==> config.mk <==
export PLATFORM = ihp-sg13g2
export DESIGN_NAME = mult_rr_scheduler
export DESIGN_NICKNAME = d
export VERILOG_FILES = /design/src/rtl/mult_rr_scheduler.sv
export SDC_FILE = /design/constraint.sdc
export NUM_CORES = 1
export LEC_CHECK = 0
export CORE_ASPECT_RATIO = 0.6
export CORE_MARGIN = 24
export CORE_UTILIZATION = 45
export CTS_CLUSTER_SIZE = 4
export DETAILED_ROUTE_END_ITERATION = 12
export DONT_BUFFER_PORTS = 1
export PLACE_DENSITY = 0.73
export SLEW_MARGIN = 20
export SYNTH_ARGS = -nofsm -noshare
export SYNTH_HDL_FRONTEND = slang
export SYNTH_SLANG_ARGS = --single-unit
==> constraint.sdc <==
create_clock -name clk -period 1.1 [get_ports clk]
set_input_delay 0.165 -clock clk [delete_from_list [all_inputs] [get_ports clk]]
set_output_delay 0.165 -clock clk [all_outputs]
set_load 0.005 [all_outputs]
==> src/rtl/mult_rr_scheduler.sv <==
// mult_rr_scheduler: shares one repeated-addition multiplier datapath among
// NREQ requesters. A round-robin arbiter picks a requester from IDLE, the
// FSM walks the datapath through LOAD, OPERATE and DONE, and the captured
// product is returned with the requester ID over a valid/ready channel.
module mult_rr_scheduler #(
   parameter int XLEN = 16,
   parameter int NREQ = 4,
   parameter int IDW  = $clog2(NREQ)
) (
   input  logic                 clk,
   input  logic                 resetn,
   input  logic [NREQ-1:0]      req_valid,
   output logic [NREQ-1:0]      req_ready,
   input  logic [NREQ*XLEN-1:0] req_a,
   input  logic [NREQ*XLEN-1:0] req_b,
   output logic                 resp_valid,
   input  logic                 resp_ready,
   output logic [IDW-1:0]       resp_id,
   output logic [2*XLEN-1:0]    resp_product,
   output logic                 dp_ld_input,
   output logic [1:0]           dp_state,
   output logic                 dp_ready,
   output logic                 dp_done,
   output logic [XLEN-1:0]      dp_a,
   output logic [XLEN-1:0]      dp_b,
   input  logic                 dp_eqz,
   input  logic [2*XLEN-1:0]    dp_product,
   output logic                 busy,
   output logic [15:0]          op_count
);

   typedef enum logic [2:0] {IDLE, LOAD, OPERATE, DONE, RESP} state_t;

   state_t         state;
   state_t         state_nxt;
   logic [IDW-1:0] rr_ptr;
   logic [IDW-1:0] grant_idx;
   logic           grant_vld;

   // First set bit strictly after ptr, wrapping modulo NREQ. Iterating from
   // the farthest candidate down lets the nearest one overwrite the result.
   function automatic logic [IDW:0] rr_pick(input logic [NREQ-1:0] vld,
                                            input logic [IDW-1:0]  ptr);
      logic [IDW:0] res;
      int           idx;
      res = '0;
      for (int i = NREQ; i >= 1; i--) begin
         idx = (int'(ptr) + i) % NREQ;
         if (vld[idx]) res = {1'b1, IDW'(idx)};
      end
      return res;
   endfunction

   // Round-robin candidate for this cycle.
   always_comb begin
      {grant_vld, grant_idx} = rr_pick(req_valid, rr_ptr);
   end

   // State register; reset abandons any in-flight operation.
   always_ff @(posedge clk) begin
      if (!resetn) state <= IDLE;
      else         state <= state_nxt;
   end

   // Next-state logic and the combinational grant.
   always_comb begin
      state_nxt = state;
      req_ready = '0;
      case (state)
         IDLE: begin
            if (resetn && grant_vld) begin
               req_ready[grant_idx] = 1'b1;
               state_nxt            = LOAD;
            end
         end
         LOAD:    state_nxt = OPERATE;
         OPERATE: if (dp_eqz) state_nxt = DONE;
         DONE:    state_nxt = RESP;
         RESP:    if (resp_ready) state_nxt = IDLE;
         default: state_nxt = IDLE;
      endcase
   end

   assign dp_ld_input = (state == LOAD);
   assign dp_state    = (state == OPERATE) ? 2'd1 :
                        (state == DONE)    ? 2'd2 : 2'd0;
   assign dp_ready    = (state == IDLE);
   assign dp_done     = (state == DONE);
   assign resp_valid  = (state == RESP);
   assign busy        = (state != IDLE);

   // Operand/ID capture on grant, product capture in DONE, completion count.
   // Operands are only written from IDLE, so they hold from LOAD through RESP.
   always_ff @(posedge clk) begin
      if (!resetn) begin
         dp_a         <= '0;
         dp_b         <= '0;
         resp_id      <= '0;
         resp_product <= '0;
         op_count     <= '0;
         rr_ptr       <= IDW'(NREQ - 1);
      end else begin
         if (state == IDLE && grant_vld) begin
            dp_a    <= req_a[int'(grant_idx)*XLEN +: XLEN];
            dp_b    <= req_b[int'(grant_idx)*XLEN +: XLEN];
            resp_id <= grant_idx;
            rr_ptr  <= grant_idx;
         end
         if (state == DONE) resp_product <= dp_product;
         if (state == RESP && resp_ready) op_count <= op_count + 16'd1;
      end
   end

endmodule

==> ihp-sg13g2_excerpts/config.mk <==
# From ihp-sg13g2/config.mk (excerpt)
# A value set with ?= is a default, which the design's own settings replace.
export DONT_USE_CELLS += \
sg13g2_lgcp_1 \
sg13g2_sighold \
sg13g2_slgcp_1 \
sg13g2_dfrbp_2
export IO_PLACER_V ?= Metal2
export IO_PLACER_H ?= Metal3
export CORE_MARGIN ?= 17.5
export PLACE_DENSITY ?= 0.65
export MIN_ROUTING_LAYER    ?= Metal2
export MAX_ROUTING_LAYER    ?= Metal5
==> ihp-sg13g2_excerpts/tech.lef <==
# From ihp-sg13g2/lef/sg13g2_tech.lef (excerpt)
LAYER Metal1
  TYPE ROUTING ;
  DIRECTION HORIZONTAL ;
  PITCH 0.42 ;
  WIDTH 0.16 ;
END Metal1
LAYER Metal2
  TYPE ROUTING ;
  DIRECTION VERTICAL ;
  PITCH 0.48 ;
  WIDTH 0.20 ;
END Metal2
LAYER Metal3
  TYPE ROUTING ;
  DIRECTION HORIZONTAL ;
  PITCH 0.42 ;
  WIDTH 0.20 ;
END Metal3
LAYER Metal4
  TYPE ROUTING ;
  DIRECTION VERTICAL ;
  PITCH 0.48 ;
  WIDTH 0.20 ;
END Metal4
LAYER Metal5
  TYPE ROUTING ;
  DIRECTION HORIZONTAL ;
  PITCH 0.42 ;
  WIDTH 0.20 ;
END Metal5
# From ihp-sg13g2/lef/sg13g2_stdcell.lef (excerpt)
SITE CoreSite
  CLASS CORE ;
  SIZE 0.48 BY 3.78 ;
END CoreSite
==> ihp-sg13g2_excerpts/setRC.tcl <==
# From ihp-sg13g2/setRC.tcl (excerpt)
# kohm/um and pF/um, for estimates until the routed wires are extracted.
set_layer_rc -layer Metal2 -resistance 2.53519E-03 -capacitance 1.69121E-04
set_layer_rc -layer Metal3 -resistance 1.54329E-03 -capacitance 1.82832E-04
set_layer_rc -layer Metal4 -resistance 6.31424E-04 -capacitance 1.66454E-04
set_layer_rc -layer Metal5 -resistance 6.84051E-04 -capacitance 8.57431E-05
set_wire_rc -signal -resistance 2.07259E-03 -capacitance 1.73072E-04
set_wire_rc -clock -resistance 2.48603E-03 -capacitance 1.44812E-04
==> ihp-sg13g2_excerpts/cells.lib <==
/* Excerpt of the cell library that the flow read, with its values unchanged. It holds, for a
   selection of cell families, the type with the most total area after synthesis. Some cells of the
   worst setup path after synthesis are included. Delay tables are given for some arcs of that path,
   cut to the rows and columns near its slews and loads. Of an arc's conditions, only those that set
   its delay on the path are kept. Other cells, attributes and tables are omitted. */
/* ihp-sg13g2/lib/sg13g2_stdcell_typ_1p20V_25C.lib */
library (sg13g2_stdcell_typ_1p20V_25C) {
  delay_model : table_lookup;
  capacitive_load_unit (1,pf);
  leakage_power_unit : "1pW";
  time_unit : "1ns";
  voltage_unit : "1V";
  input_threshold_pct_fall : 50;
  input_threshold_pct_rise : 50;
  nom_temperature : 25;
  nom_voltage : 1.2;
  output_threshold_pct_fall : 50;
  output_threshold_pct_rise : 50;
  slew_lower_threshold_pct_fall : 20;
  slew_lower_threshold_pct_rise : 20;
  slew_upper_threshold_pct_fall : 80;
  slew_upper_threshold_pct_rise : 80;
  operating_conditions (sg13g2_stdcell_typ_1p20V_25C) {
    process : 1;
    temperature : 25;
    voltage : 1.2;
  }
  lu_table_template (TIMING_DELAY_7x7ds1) {
    variable_1 : input_net_transition;
    variable_2 : total_output_net_capacitance;
  }
  cell (sg13g2_a221oi_1) {
    area : 14.5152;
    pin (Y) {
      direction : "output";
      function : "!((A1*A2)+(B1*B2)+C1)";
      timing () {
        related_pin : "C1";
        timing_sense : negative_unate;
        timing_type : combinational;
        when : "(!A1 * !A2 * B1 * !B2)";
        cell_rise (TIMING_DELAY_7x7ds1) {
          index_1 ("0.0186, 0.0966, 0.174");
          index_2 ("0.001, 0.0234");
          values ( \
            "0.0608354, 0.227885", \
            "0.0892334, 0.26018", \
            "0.109292, 0.292247" \
          );
        }
      }
    }
    pin (A1) {
      direction : "input";
      capacitance : 0.00296655;
    }
    pin (A2) {
      direction : "input";
      capacitance : 0.00300247;
    }
    pin (B1) {
      direction : "input";
      capacitance : 0.00292453;
    }
    pin (B2) {
      direction : "input";
      capacitance : 0.00302059;
    }
    pin (C1) {
      direction : "input";
      capacitance : 0.0028559;
    }
  }
  cell (sg13g2_and2_1) {
    area : 9.072;
    pin (X) {
      direction : "output";
      function : "(A*B)";
      timing () {
        related_pin : "A";
        timing_sense : positive_unate;
        timing_type : combinational;
        cell_rise (TIMING_DELAY_7x7ds1) {
          index_1 ("0.0186, 0.0966, 0.174");
          index_2 ("0.001, 0.0234");
          values ( \
            "0.0662975, 0.135082", \
            "0.0984872, 0.168245", \
            "0.119611, 0.190195" \
          );
        }
      }
    }
    pin (A) {
      direction : "input";
      capacitance : 0.00254256;
    }
    pin (B) {
      direction : "input";
      capacitance : 0.00253612;
    }
  }
  cell (sg13g2_buf_8) {
    area : 23.5872;
    pin (X) {
      direction : "output";
      function : "A";
      timing () {
        related_pin : "A";
        timing_sense : positive_unate;
        timing_type : combinational;
        cell_fall (TIMING_DELAY_7x7ds1) {
          index_1 ("0.0186, 0.0966, 0.174");
          index_2 ("0.001, 0.1872");
          values ( \
            "0.0630408, 0.128584", \
            "0.100198, 0.166951", \
            "0.124937, 0.193854" \
          );
        }
      }
    }
    pin (A) {
      direction : "input";
      capacitance : 0.00856578;
    }
  }
  cell (sg13g2_dfrbpq_1) {
    area : 48.9888;
    cell_leakage_power : 510.516;
    pin (Q) {
      direction : "output";
      function : "IQ";
      timing () {
        related_pin : "CLK";
        timing_sense : non_unate;
        timing_type : rising_edge;
        cell_fall (TIMING_DELAY_7x7ds1) {
          index_1 ("0.0186, 0.0966");
          index_2 ("0.001, 0.0234");
          values ( \
            "0.154285, 0.209118", \
            "0.191894, 0.246853" \
          );
        }
      }
    }
    pin (CLK) {
      direction : "input";
      capacitance : 0.00276968;
    }
    pin (D) {
      direction : "input";
      capacitance : 0.00141962;
    }
    pin (RESET_B) {
      direction : "input";
      capacitance : 0.00508666;
    }
    ff (IQ,IQN) {
      clear : "RESET_B'";
      clocked_on : "CLK";
      next_state : "D";
    }
  }
  cell (sg13g2_nand2_1) {
    area : 7.2576;
    cell_leakage_power : 81.2456;
    pin (Y) {
      direction : "output";
      function : "!(A*B)";
    }
    pin (A) {
      direction : "input";
      capacitance : 0.00288593;
    }
    pin (B) {
      direction : "input";
      capacitance : 0.00297812;
    }
  }
  cell (sg13g2_nand3_1) {
    area : 9.072;
    pin (Y) {
      direction : "output";
      function : "!(A*B*C)";
      timing () {
        related_pin : "C";
        timing_sense : negative_unate;
        timing_type : combinational;
        cell_fall (TIMING_DELAY_7x7ds1) {
          index_1 ("0.0186, 0.0966");
          index_2 ("0.001, 0.0234, 0.039");
          values ( \
            "0.0571511, 0.192513, 0.285443", \
            "0.0828929, 0.223763, 0.317191" \
          );
        }
      }
    }
    pin (A) {
      direction : "input";
      capacitance : 0.00287977;
    }
    pin (B) {
      direction : "input";
      capacitance : 0.00300949;
    }
    pin (C) {
      direction : "input";
      capacitance : 0.00297917;
    }
  }
  cell (sg13g2_nor4_1) {
    area : 10.8864;
    cell_leakage_power : 99.7618;
    pin (Y) {
      direction : "output";
      function : "!(A+B+C+D)";
      timing () {
        related_pin : "C";
        timing_sense : negative_unate;
        timing_type : combinational;
        cell_fall (TIMING_DELAY_7x7ds1) {
          index_1 ("0.0966, 0.174");
          index_2 ("0.001, 0.0234");
          values ( \
            "0.0591846, 0.127837", \
            "0.0762581, 0.164032" \
          );
        }
      }
    }
    pin (A) {
      direction : "input";
      capacitance : 0.00298675;
    }
    pin (B) {
      direction : "input";
      capacitance : 0.003003;
    }
    pin (C) {
      direction : "input";
      capacitance : 0.00297233;
    }
    pin (D) {
      direction : "input";
      capacitance : 0.00283259;
    }
  }
}
* After elaboration in Yosys (flattened, before gate mapping) *
Index checks and enable logic that the tools add are counted.

storage, ports and cells
  bits in latches = 0
  RAM bits = 0
  memories = 0
  register bits = 87
  logic and storage cells = 68
  bits of input ports = 168
  bits in read-only memories = 0

operators by class
  order comparisons = 6
  shift operators = 2
  $add $sub $neg = 5
  multiply operators = 0
  muxes and demuxes = 26
  reductions and logical operators = 11
  equality and inequality tests = 7
  bitwise operators = 4
  div/mod/pow operators = 0

operators with widths
  cell                                                        count
  variable part select 64 x 7 -> 16 bit                       2
  2-to-1 mux 3 bit                                            7
  adder 16 x 1 -> 16 bit, second input constant               1
  less-than comparator 3 x 4 -> 1 bit, second input constant  4
  one-hot mux 3 bit (5 select lines)                          1
  2-to-1 mux 1 bit                                            9
  binary-select mux 1 bit (select 2 bit)                      4
  2-to-1 mux 4 bit                                            2
  OR reduction 2 bit                                          4
  == test 3 x 2 -> 1 bit, second input constant               2
  adder 2 x 1 -> 2 bit, second input constant                 2
  adder 2 bit, second input constant                          2
  AND 1 bit, first input constant                             4
  logical AND 1 bit                                           4
  2-to-1 mux 2 bit                                            2
  != test 2 x 1 -> 1 bit, second input constant               2
  == test 3 x 1 -> 1 bit, second input constant               1
  == test 3 bit, second input constant                        1
  logical NOT 3 bit                                           1
  less-than comparator 2 x 3 -> 1 bit, second input constant  1
  AND reduction 3 bit                                         1
  nonzero test 3 bit                                          1
  demux 1 bit (select 2 bit)                                  1
  >= comparator 2 x 1 -> 1 bit, second input constant         1
  != test 2 bit, second input constant                        1

* Depth between registers and ports, before layout *
  word-level depth = 16
  depth in mapped cells = 9
  mapped depth without buffers = 5

* Worst setup path after synthesis *
Ideal clock, no wire load.

  kind = flip-flop to flip-flop
  from = register state[0]
  to = register dp_a[10]
  period minus slack after synthesis = 1145 ps
  cell stages (with the launch flop) = 10
  library setup time = 127 ps
  setup slack = -45 ps
  required time = 973 ps
  arrival = 1019 ps
  cells stage by stage = dfrbpq_1 -> buf_8 -> nor3_2 -> and2_1 -> buf_8 -> nand3_1 -> buf_8 -> buf_8 -> a221oi_1 -> nor4_1

on the way
  cells in the longest elaborated chain, start to end = 2

ends and longest elaborated chain
  element                 line  RTL
  from (decl)             34    state_t state;
  from (signal assigned)  62    else state <= state_nxt;
  logical NOT 3 bit       n/a
  net dp_ready            22    output logic dp_ready,
  logical AND 1 bit       103   if (state == IDLE && grant_vld) begin
  to (signal assigned)    104   dp_a <= req_a[int'(grant_idx)*XLEN +: XLEN];
  to (decl)               24    output logic [XLEN-1:0] dp_a,

The timed path passes the listed nets, and every way through them passes these cells.
A chain may end at the register's enable or synchronous reset.

* Worst setup path after layout *
  from = register state[0]
  to = output req_ready[2]

on the way
  cells in the longest elaborated chain, start to end = 2

ends and longest elaborated chain
  element            line  RTL
  logical NOT 3 bit  69    case (state)
  2-to-1 mux 4 bit   69
  to (decl)          13    output logic [NREQ-1:0] req_ready,

Every way passes these cells.

* Cells and area after synthesis, for the excerpt's cell types *
instances and area
  cell                           count  total area (um2)
  dfrbpq_1                       87     4262.0
  nor4_1                         98     1066.9
  nand2_1                        71     515.3
  a221oi_1                       32     464.5
  and2_1                         37     335.7
  buf_8                          7      165.1
  nand3_1                        12     108.9
  types not in the excerpt (23)  209    1921.4
  all cells                      553    8839.8

* Slew, load and delay along the worst setup path after synthesis *
Ideal clock, no wire load.

launch
  kind = flip-flop to flip-flop
  launch clock arrival = 0.0000 ns

arcs
  cell      pins    edges       input slew (ns)  fanout  load capacitance (pF)  cell delay (ns)  arrival at the output (ns)
  dfrbpq_1  CLK->Q  rise->fall  0.0000           1       0.0084                 0.1635           0.1635
  buf_8     A->X    fall->fall  0.0358           7       0.0220                 0.0786           0.2421
  nor3_2    C->Y    fall->rise  0.0244           4       0.0162                 0.1167           0.3588
  and2_1    A->X    rise->rise  0.1390           1       0.0087                 0.1342           0.4930
  buf_8     A->X    rise->rise  0.0518           9       0.0276                 0.0824           0.5755
  nand3_1   C->Y    rise->fall  0.0287           1       0.0084                 0.1056           0.6811
  buf_8     A->X    fall->fall  0.0999           9       0.0419                 0.1160           0.7970
  buf_8     A->X    fall->fall  0.0336           10      0.0282                 0.0798           0.8768
  a221oi_1  C1->Y   fall->rise  0.0266           1       0.0030                 0.0786           0.9554
  nor4_1    C->Y    rise->fall  0.1087           1       0.0014                 0.0632           1.0187

at the end point
  arrival = 1.0187 ns
  required time = 0.9734 ns
  setup slack = -0.0453 ns

==> impl_results.md <==
* Area of the mapped netlist at 8840 um^2
* Iter 0 DRT Violations at 471
* Clk buf depth at 2
* Final Instance Area at 12800 um^2
* Sw frac at 0.222
* Clock Skews at 0.00574 ns
* Failing checks: hold timing, fanout limit, setup timing
* Power per cell area at 796 nW/um^2
* CP Buf/Inv Count at 2
* Combinational share of power at 0.204
* TritonCTS Sinks at 87
* Dpl hpwl at 22700 um
* VDD IR max at 0.0129 V
* Port Buffers at 0
* Crit-path slowest cell: dfrbpq_2
* Synth area leaders: dfrbpq_1 48%, nor4_1 12%, nand2_1 5.8%
* Worst Hold Class: primary input to register
* Total GRT Usage at 0.104
* Tapcells inserted at 0
* Min cycle time layout at 1.37 ns
* CP arrival at 1.20 ns
* Initial antenna violation count at 0
* Syn_area_per_cell at 16.0 um^2
* Cell chosen for the clock root: buf_8
* Drt drc at 0
* Fin util at 0.671
* Pin count of the biggest net entering global routing at 36
* Yosys top cell area share at 0.482
* Vias per cell at 6.83
* Leakage power at 506 nW
* Post-Route WL at 29900 um
* Critical path class: register to primary output
* RSZ-0062 raised after global routing: yes
* Final nets at 961
* Period utilisation layout at 1.24
* Worst skew pair latency at 0.29 ns
* Die area at 35800 um^2
* Row Count at 28
* Worst Tran Pin Value at 0.220 ns
* Die Y at 157 um
* Initial Utilization at 0.463
* Max Cap Viol at 0
* Total CTS buffers at 17
* Wire length per cell at 37.4 um
* CP Capture Type: primary output
* Seq pwr share at 0.478
* Routability congestion estimate at 0.604
* Outcome: complete, but fails checks
* Total gr overflow at 0
* Top_reg_cell synth: dfrbpq_1
* Synth area leader: dfrbpq_1
* Share of cells above drive strength 1 at 0.210
* DRT antenna net count at 0
* Critical path fanouts, max at 3
* Slew Viols, Final at 0
* Final-report hold violation count at 5
* TritonCTS clock tree: done
* # IOs at 261
* Delay-heaviest family, CP: simple AND/OR/NAND/NOR gates
* Reg clk slew, reported paths at 0.03 ns
* Worst hold slack at -0.00721 ns
* Req. time, crit path at 0.94 ns
* Net Sw Power at 2.27 mW
* Depth of the CTS H-tree at 4
* Final setup fails at 60
* Cell variety after synth at 30
* Slew HR at 0.912
* Pint at 7.94 mW
* Area growth syn-to-layout at 45.0%
* Vias in the first global route at 5192
* First-pass GRT wire length at 41400 um
* Slowest Stage Delay on Critical Path at 0.20 ns
* Core Area at 19100 um^2
* DR vias at 5465
* Max-fanout violation count at 1
* Crit path launch type: register
* Share of power burned in the clock network at 0.318
* Post-route worst setup slack at -0.267 ns
* Count of TritonRoute iterations in the first routing pass at 5
* Dpl cell area at 10300 um^2
* Yosys reg bits at 87
* Synth warn at 1
* Cells after synthesis at 553
* Sequential share of the synthesized area at 0.482
* FMAX at 732 MHz
* Antenna cells at 0
* Die Wd at 229 um
* Critical-path cell list: nor3_2 > and2_2 > nand3_1 > buf_8 > buf_8 > nor3_2
power by group through the flow:
stage / Combinational, mW / Sequential, mW / Clock [mW]
floorplan: 0.930 / 4.82 / 0
global placement: 1.42 / 4.91 / 0
detailed placement: 1.48 / 4.92 / 0
CTS: 1.82 / 4.88 / 3.30
global route: 2.23 / 4.91 / 3.43
finish: 2.08 / 4.88 / 3.25
metal layers:
metal / part of all wire / vias to the layer above / track usage / wire, um
Metal5: 0.0022 / - / 0 / 65
Metal1: - / 2507 / - / -
Metal4: 0.072 / 6 / 0.00375 / 2140
Metal3: 0.39 / 327 / 0.148 / 11600
Metal2: 0.54 / 2625 / 0.282 / 16200
cell type report:
cell class	instances	area (um^2)
clock inverter	9	49.0
timing repair buffer	198	2770
multi-input combinational	395	4290
fill	863	6280
clock buffer	17	749
sequential	87	4270
inverter	7	58.1
tie	87	631
worst paths after layout:
path | cells past startpoint | slack [ns] | end | start
min reg2reg | 2 | 0.32 | resp_product[10] | resp_product[10]
max reg2reg | 9 | -0.25 | dp_a[9] | state[0]
min | 2 | -0.007 | dp_a[15] | resetn
max | 6 | -0.27 | req_ready[2] | state[0]
logic make-up (layout without fill, tap and decap cells):
kind of cell / after synthesis / in the layout / synth area share
buffers and inverters: 70 / 231 / 0.0770
AND/OR/NAND/NOR: 272 / 272 / 0.285
other: 1 / 87 / 0.000821
XOR/XNOR: 14 / 14 / 0.0230
AO/OA/AOI/OAI: 109 / 109 / 0.132
flip-flops: 87 / 87 / 0.482
Yosys cell counts (7+ instances only):
cell	number
xor2_1	11
dfrbpq_1	87
nand2_1	71
a221oi_1	32
a21oi_1	37
nor2_1	26
and2_1	37
buf_8	7
o21ai_1	39
buf_1	33
nor4_1	98
buf_2	18
nand3_1	12
sequential cells by signal (all words and copies together), names as in the netlist:
signal	flops
state	3
rr_ptr	2
resp_product	32
dp_b	16
op_count	16
dp_a	16
resp_id	2
cells in the final DEF (no fill, tap or decap), types with 2 or more instances in the layout:
cell type / n
nand2_1: 67
a21oi_2: 5
nand4_1: 6
nand3_1: 12
nand2b_1: 4
nor2_1: 21
nor3_2: 4
a21oi_1: 32
tiehi: 87
buf_16: 19
xnor2_1: 3
inv_1: 13
buf_2: 24
o21ai_1: 39
buf_4: 19
dfrbpq_1: 83
dlygate4sd3_1: 35
dfrbpq_2: 4
nor2b_1: 2
nor2_2: 5
nor4_2: 28
a221oi_1: 32
buf_1: 73
nor4_1: 70
xor2_1: 11
buf_8: 45
nand2_2: 5
and2_2: 4
or4_1: 3
and2_1: 33
what timing repair did:
item / CTS / global route
setup buffers: 26 / 14
cloned: 0 / 0
pin swaps: 55 / 30
hold buffers: 32 / 3
hold endpoints to repair: 34 / 2
gates resized for setup: 74 / 56
setup endpoints to repair: 52 / 77
per-stage QoR:
| stage | setup TNS, ns | cells | hold WS, ns | total power [mW] | setup WS, ns |
|---|---|---|---|---|---|
| 4_1_cts | -5.67 | 792 | 0.000208 | 10.0 | -0.255 |
| 5_1_grt | -12.88 | 800 | 0.00118 | 10.6 | -0.345 |
| 3_3_place_gp | -3.11 | 709 | 0.272 | 6.33 | -0.131 |
| 2_1_floorplan | -1.24 | 639 | 0.271 | 5.75 | -0.0453 |
| 6_report | -8.82 | 800 | -0.00721 | 10.2 | -0.267 |
| 3_5_place_dp | -4.28 | 709 | 0.264 | 6.40 | -0.190 |
Note: power is estimated with default switching activity, not from simulation.
